===== src/rtl/seq_divider.sv =====
// Sequential restoring unsigned divider, one quotient bit per clock.
// Start/done handshake; divide-by-zero returns all-ones quotient and R=A.
module seq_divider #(
  parameter int WIDTH = 4
) (
  input  logic             clk,
  input  logic             rst_n,
  input  logic             start,
  input  logic [WIDTH-1:0] A,
  input  logic [WIDTH-1:0] B,
  output logic [WIDTH-1:0] Q,
  output logic [WIDTH-1:0] R,
  output logic             busy,
  output logic             done,
  output logic             div_by_zero
);

  localparam int CW = (WIDTH > 2) ? $clog2(WIDTH) : 1;

  typedef enum logic [1:0] {
    IDLE,
    CALC,
    DONE
  } state_t;

  state_t           state_q;
  logic [WIDTH-1:0] b_q;
  logic [WIDTH-1:0] qsr_q;
  logic [WIDTH-1:0] rem_q;
  logic [CW-1:0]    cnt_q;
  logic [WIDTH-1:0] q_q;
  logic [WIDTH-1:0] r_q;
  logic             busy_q;
  logic             done_q;
  logic             dz_q;

  logic [WIDTH:0]   shift_d;
  logic [WIDTH:0]   sub_d;
  logic             ge_d;
  logic [WIDTH-1:0] rem_d;
  logic [WIDTH-1:0] qsr_d;
  logic             accept;
  logic             last;

  // The restored remainder is always below B, so WIDTH bits hold it;
  // the shifted value and the trial subtraction need the extra bit.
  always_comb begin
    shift_d = {rem_q, qsr_q[WIDTH-1]};
    sub_d   = shift_d - {1'b0, b_q};
    ge_d    = ~sub_d[WIDTH];
    rem_d   = ge_d ? sub_d[WIDTH-1:0]
                   : shift_d[WIDTH-1:0];
    qsr_d   = {qsr_q[WIDTH-2:0], ge_d};
  end

  assign accept = start && (state_q != CALC);
  assign last   = (cnt_q == CW'(WIDTH - 1));

  always_ff @(posedge clk or negedge rst_n) begin
    if (!rst_n) begin
      state_q <= IDLE;
      b_q     <= '0;
      qsr_q   <= '0;
      rem_q   <= '0;
      cnt_q   <= '0;
      q_q     <= '0;
      r_q     <= '0;
      busy_q  <= 1'b0;
      done_q  <= 1'b0;
      dz_q    <= 1'b0;
    end else begin
      unique case (state_q)
        IDLE, DONE: begin
          done_q <= 1'b0;
          busy_q <= 1'b0;
          if (accept) begin
            b_q <= B;
            if (B == '0) begin
              q_q     <= '1;
              r_q     <= A;
              dz_q    <= 1'b1;
              done_q  <= 1'b1;
              state_q <= DONE;
            end else begin
              rem_q   <= '0;
              qsr_q   <= A;
              cnt_q   <= '0;
              busy_q  <= 1'b1;
              state_q <= CALC;
            end
          end else begin
            state_q <= IDLE;
          end
        end
        CALC: begin
          rem_q <= rem_d;
          qsr_q <= qsr_d;
          cnt_q <= cnt_q + CW'(1);
          if (last) begin
            q_q     <= qsr_d;
            r_q     <= rem_d;
            dz_q    <= 1'b0;
            busy_q  <= 1'b0;
            done_q  <= 1'b1;
            cnt_q   <= '0;
            state_q <= DONE;
          end
        end
        default: begin
          busy_q  <= 1'b0;
          done_q  <= 1'b0;
          state_q <= IDLE;
        end
      endcase
    end
  end

  assign Q           = q_q;
  assign R           = r_q;
  assign busy        = busy_q;
  assign done        = done_q;
  assign div_by_zero = dz_q;

endmodule


===== config.mk =====
export PLATFORM = asap7
export DESIGN_NAME = seq_divider
export DESIGN_NICKNAME = d
export VERILOG_FILES = /design/src/rtl/seq_divider.sv
export SDC_FILE = /design/constraint.sdc
export NUM_CORES = 1
export LEC_CHECK = 0
export BUFFER_PORTS_ARGS = -buffer_cell BUFx4_ASAP7_75t_R
export CAP_MARGIN = 20
export CORE_MARGIN = 0.75
export CORE_UTILIZATION = 57
export CORNER = WC
export CTS_CLUSTER_DIAMETER = 8
export DETAILED_ROUTE_END_ITERATION = 8
export PLACE_DENSITY = 0.87
export SYNTH_ARGS = -nofsm -noshare
export SYNTH_HDL_FRONTEND = slang
export SYNTH_SLANG_ARGS = --single-unit

===== constraint.sdc =====
# times in ps, capacitances in fF
create_clock -name clk -period 510 [get_ports clk]
set_input_delay 102 -clock clk [delete_from_list [all_inputs] [get_ports clk]]
set_output_delay 102 -clock clk [all_outputs]
set_load 10 [all_outputs]

# ---- Word level (Yosys, flattened, before mapping)
# Index checks and enable logic that the tools add are counted.
dict set report totals {
  register_bits 27
  input_bits 11
  out_inout_bits 11
  word_cells 63
}
dict set report op_classes {
  n_addsub 2
  n_eq_ne 8
  muxes 34
  n_bitwise 1
  n_reduce_logical 8
}
# cell count
set op_table {}
lappend op_table {{2-to-1 mux 4 bit} 11}
lappend op_table {{one-hot mux 4 bit (2 select lines)} 4}
lappend op_table {{2-to-1 mux 2 bit} 6}
lappend op_table {{2-to-1 mux 1 bit} 8}
lappend op_table {{!= test 2 bit (second input constant)} 4}
lappend op_table {{one-hot mux 2 bit (2 select lines)} 2}
lappend op_table {{one-hot mux 1 bit (2 select lines)} 3}
lappend op_table {{subtractor 5 x 4 -> 5 bit} 1}
lappend op_table {{equality test 2 bit (second input constant)} 2}
lappend op_table {{logical NOT 4 bit} 1}
lappend op_table {{AND reduction 4 bit} 1}
lappend op_table {{AND reduction 3 bit} 1}
lappend op_table {{adder 2 x 1 -> 2 bit (second input constant)} 1}
lappend op_table {{equality test 2 x 1 -> 1 bit (second input constant)} 1}
lappend op_table {{logical NOT 2 bit} 1}
lappend op_table {{!= test 2 x 1 -> 1 bit (second input constant)} 1}
lappend op_table {{AND reduction 2 bit} 1}
lappend op_table {{nonzero test 2 bit} 1}
lappend op_table {{OR reduction 2 bit} 1}
lappend op_table {{logical AND 1 bit} 1}
lappend op_table {{NOT 1 bit} 1}

# ---- Logic depth before layout (Yosys ltp)
dict set report logic_depth {
  word_depth 4
  depth_mapped 9
  mapped_depth_nobuf 8
}

# ---- Least setup slack after synthesis
# No wires, ideal clock.
dict set report synth_timing {
  path_type {flip-flop to flip-flop}
  startpoint {register b_q[0]}
  endpoint {register rem_q[3]}
  setup_ps 33.0
  arrival_time_ps 455.8
  required_time_ps 477.0
  setup_slack_ps 21.3
  stages_incl_launch_ff 10
  n_path_buf 1
  synth_period_minus_slack_ps 488.7
  cell_sequence {DFFASRHQNx1 INVx1 AND2x2 FAx1 FAx1 XOR2x2 AO21x1 XNOR2x1 AO32x1 BUFx3}
}
dict set report synth_between {
  elab_chain_cells 3
}
# element line
set synth_lines {}
lappend synth_lines {{start: declaration} 27} ;# logic [WIDTH-1:0] b_q;
lappend synth_lines {{start signal: assignment} 62} ;# b_q <= '0;
lappend synth_lines {{start signal: assignment} 77} ;# b_q <= B;
lappend synth_lines {{subtractor 5 x 4 -> 5 bit} 49} ;# sub_d = shift_d - {1'b0, b_q};
lappend synth_lines {{2-to-1 mux 4 bit} 51} ;# rem_d = ge_d ? sub_d[WIDTH-1:0]
lappend synth_lines {{one-hot mux 4 bit (2 select lines)} 72} ;# unique case (state_q)
lappend synth_lines {{end signal: assignment} 96} ;# rem_q <= rem_d;
lappend synth_lines {{end: declaration} 29} ;# logic [WIDTH-1:0] rem_q;
# No other way between the ends.
# A chain may end at the register's enable or synchronous reset.

# ---- Final worst setup path
dict set report layout_timing {
  startpoint {register b_q[0]}
  endpoint {register r_q[2], in the netlist R[2]}
}
dict set report layout_between {
  elab_chain_cells 4
}
# element line
set layout_lines {}
lappend layout_lines {{subtractor 5 x 4 -> 5 bit} 49}
lappend layout_lines {{2-to-1 mux 4 bit} 51}
lappend layout_lines {{2-to-1 mux 4 bit} 99} ;# if (last) begin
lappend layout_lines {{one-hot mux 4 bit (2 select lines)} 72}
lappend layout_lines {{end signal: assignment} 101} ;# r_q <= rem_d;
lappend layout_lines {{end: declaration} 32} ;# logic [WIDTH-1:0] r_q;
# No other way between the ends. The select of a mux whose other input is x is not followed.

==> flow_summary_export.csv <==
group,metric,value,unit
status,outcome,"completed",
sta,relSlewSlack,53.1,%
floorplanning,die_area,56.3,sq um
clock_network,cts_tree,"built",
logic_synthesis,yosys.area.top_type,"DFFASRHQNx1",
route,drc,0,
sta,post-route-period-util,98.0,%
route,vias_per_cell,6.44,
route,routed_wl,347,um
global_route,grt_pass1_wl,576,um
worst_setup_path,cp.arrival,556,ps
global_route,grt.total_usage,8.03,%
route,wl_m4,36,um
global_route,grt_max_degree,26,
placement,gp_congestion,0.522,
clock_network,numCtsBuffers,3,
global_route,grt_overflow,0,
placement,place_inst,223,
logic_synthesis,syn_inst,140,
sta,rsz0062_at_grt,"yes",
layout,nNetsFinal,198,
layout,n_antenna_cell,0,
sta,slew_violations,0,
logic_synthesis,ys.flop_type,"DFFASRHQNx1",
logic_synthesis,ys_seq_elements,25,
route,ant_nets,0,
logic_synthesis,ys_seq_area_share,46.2,%
min_path,hold_path_class,"primary input to async pin",
worst_setup_path,critPathLaunchType,"flip-flop",
floorplanning,die_w,7.50,um
route,vias,1468,
logic_synthesis,netlist_area,20.5,sq um
route,topRoutingLayerUsed,"M5",
layout,area_delta_synth_final,20.5,%
layout,fin_cells,228,
clock_network,root_buffer,"BUFx2",
logic_synthesis,synth-simple-area-share,17.3,%
route,m2_length,121,um
floorplanning,io_pins,22,
worst_setup_path,critPathKind,"flip-flop to flip-flop",
worst_setup_path,cp_max_fo,5,
worst_setup_path,crit_path_max_incr_delay,112,ps
clock_network,path_clk_slew,65,ps
worst_setup_path,crit_slowest_cell,"DFFASRHQNx1",
layout,fillers,181,
sta,fin_worst_skew,8.88,ps
logic_synthesis,synthAdderAreaFrac,1.99,%
layout,multi_input_area,9.17,sq um
worst_setup_path,crit_family,"compound AO/OA/AOI/OAI gates",
clock_network,cts_htree_levels,1,
floorplanning,rows,22,
sta,final-setup-viol-count,0,
placement,hpwl,277,um
layout,finish.utilization,69.5,%
floorplanning,core_area,35.6,sq um
route,drt_iter0_markers,26,
placement,numPortBuffers,21,
route,wl_m3,181,um
sta,tightest_slew,150,ps
global_route,grt_pass1_vias,1327,
logic_synthesis,synth_top_area_share,46.2,%
floorplanning,start_util,57.7,%
logic_synthesis,synth.distinct_cells,34,
layout,seq_area,9.48,sq um
clock_network,clockBufferDepth,2,
power_and_ir_drop,total_power,312,uW
clock_network,clk_latency,74,ps
logic_synthesis,syn_area_per_cell,0.147,sq um
sta,max_freq,2.00,GHz
power_and_ir_drop,leakage,220,nW
job,max-cap-violations,0,
worst_setup_path,crit_buf_inv,1,
logic_synthesis,synth_area_leaders,"DFFASRHQNx1 46%, AO21x1 5.1%, AOI21x1 4.5%, INVx1 4.3%, AND3x1 3.8%",
route,drt-wirelength-per-cell,1.52,um
logic_synthesis,synth-compound-area-share,22.6,%
clock_network,cts_num_sinks,25,
logic_synthesis,synth_xor_area_share,2.49,%
logic_synthesis,async_flop_share,100,%
floorplanning,fp.dieH,7.50,um
clock_network,cts_hold_buffers,0,
worst_setup_path,critPathCaptureType,"flip-flop",
sta,hold_slack,27.8,ps
sta,hold_viol_final,0,
power_and_ir_drop,power_density,12600,nW/um^2
sta,fin_crit,500,ps
worst_setup_path,path_cells,"INVx2, AND2x4, FAx1, AOI22x1, AO221x1, NAND2x1, AND3x1, OA33x2",
layout,drive_gt1_share,29.3,%
worst_setup_path,critPathRequiredTime,566,ps
logic_synthesis,yosys_warnings,1,
power_and_ir_drop,peakVddDrop,3.68,mV
logic_synthesis,synth_comb_area_leader,"compound AO/OA/AOI/OAI gates",
route,firstDrtPassIters,3,
worst register-to-register path, delay by kind of cell, from the launching register on:
kind / cells / stage delay (ps)
AO/OA/AOI/OAI: 3 / 145
adder cells (fa/ha/maj): 1 / 76
buffers and inverters: 1 / 24
flip-flops: 1 / 112
AND/OR/NAND/NOR: 3 / 126
per-stage QoR:
step	TNS (ps)	cell area (sq um)	setup WS, ps
final	0	24.7	10.3
after global routing	-1.41	24.7	-1.41
after CTS	0	24.6	9.74
after detailed placement	0	24.3	15.2
after global placement	0	24.3	26.8
after floorplan	0	21.6	21.3
kinds of logic (layout without fill, tap and decap cells):
kind of cell	after synthesis	count (layout)
simple gates	38	38
compound gates	41	41
other cells	1	25
xor+xnor	3	3
fa+ha+maj	2	2
buf+inv	30	50
flops	25	25
final timing paths:
| kind | startpoint | endpoint | slack, ps | cells past startpoint |
|---|---|---|---|---|
| setup / recovery | b_q[0] | R[2] | 10 | 8 |
| max in group asynchronous | rst_n | R[1] | 444 | 1 |
| hold / removal | rst_n | div_by_zero | 28 | 1 |
| setup reg to reg | b_q[0] | R[2] | 10 | 8 |
| hold reg to reg | R[1] | R[1] | 84 | 1 |
| min in group clk | A[1] | R[1] | 70 | 3 |
registers in the layout (all words and copies together), names as in the netlist:
name         flops
Q                4
R                4
b_q              4
qsr_q            4
rem_q            4
cnt_q            2
state_q          2
div_by_zero      1
cell usage after synthesis, types with 2 or more instances:
| cell type | number |
|---|---|
| OA21x2 | 3 |
| DFFASRHQNx1 | 25 |
| AOI22x1 | 5 |
| AOI21x1 | 8 |
| AND3x1 | 9 |
| NAND2x1 | 7 |
| INVx1 | 20 |
| BUFx3 | 3 |
| BUFx2 | 2 |
| OR2x2 | 3 |
| OR4x2 | 2 |
| AND2x2 | 4 |
| XNOR2x1 | 2 |
| FAx1 | 2 |
| INVx4 | 2 |
| AO21x1 | 12 |
| OAI21x1 | 3 |
| NOR2x1 | 3 |
| OR3x1 | 5 |
| AO32x1 | 2 |
| OA211x2 | 5 |
report_power, final:
group	total, mW	internal [mW]	switching [mW]	leakage, nW
Sequential	0.100	0.0785	0.0217	61.5
Combinational	0.193	0.0811	0.111	154
Clock	0.0193	0.00625	0.0131	3.77
Total	0.312	0.166	0.146	220
placed cells by master (no fill, tap or decap), drive strengths merged:
cell type,count
AND2,5
AND3,10
AND4,1
AO21,12
AO221,2
AO32,2
AOI21,8
AOI22,5
BUF,27
DFFASRHQN,25
FA,2
INV,23
NAND2,8
NOR2,3
OA21,3
OA211,5
OA33,1
OAI21,3
OR2,3
OR3,5
OR4,2
OR5,1
TIEHI,25
XNOR2,2
XOR2,1
metal layers:
| layer | up-vias | GRT usage [%] |
|---|---|---|
| M1 | 532 | - |
| M2 | 818 | 18.2 |
| M3 | 106 | 16.6 |
| M4 | 12 | 1.92 |
| M5 | 0 | 2.42 |
| M6 | 0 | 0 |
| M7 | - | 0 |
layout make-up:
class | count | share of cell area (%)
tie | 25 | 4.42
clock buffer | 4 | 1.18
inverter | 23 | 4.54
tap | 44 | 5.19
multi-input combinational | 84 | 37.1
timing repair buffer | 23 | 9.26
sequential | 25 | 38.3
what timing repair did:
action / CTS / global route
hold endpoints to repair: 0 / 0
setup endpoints to repair: 0 / 4
resized for setup: 0 / 2
setup buffers: 0 / 1
Power figures use the tool's default switching activity.
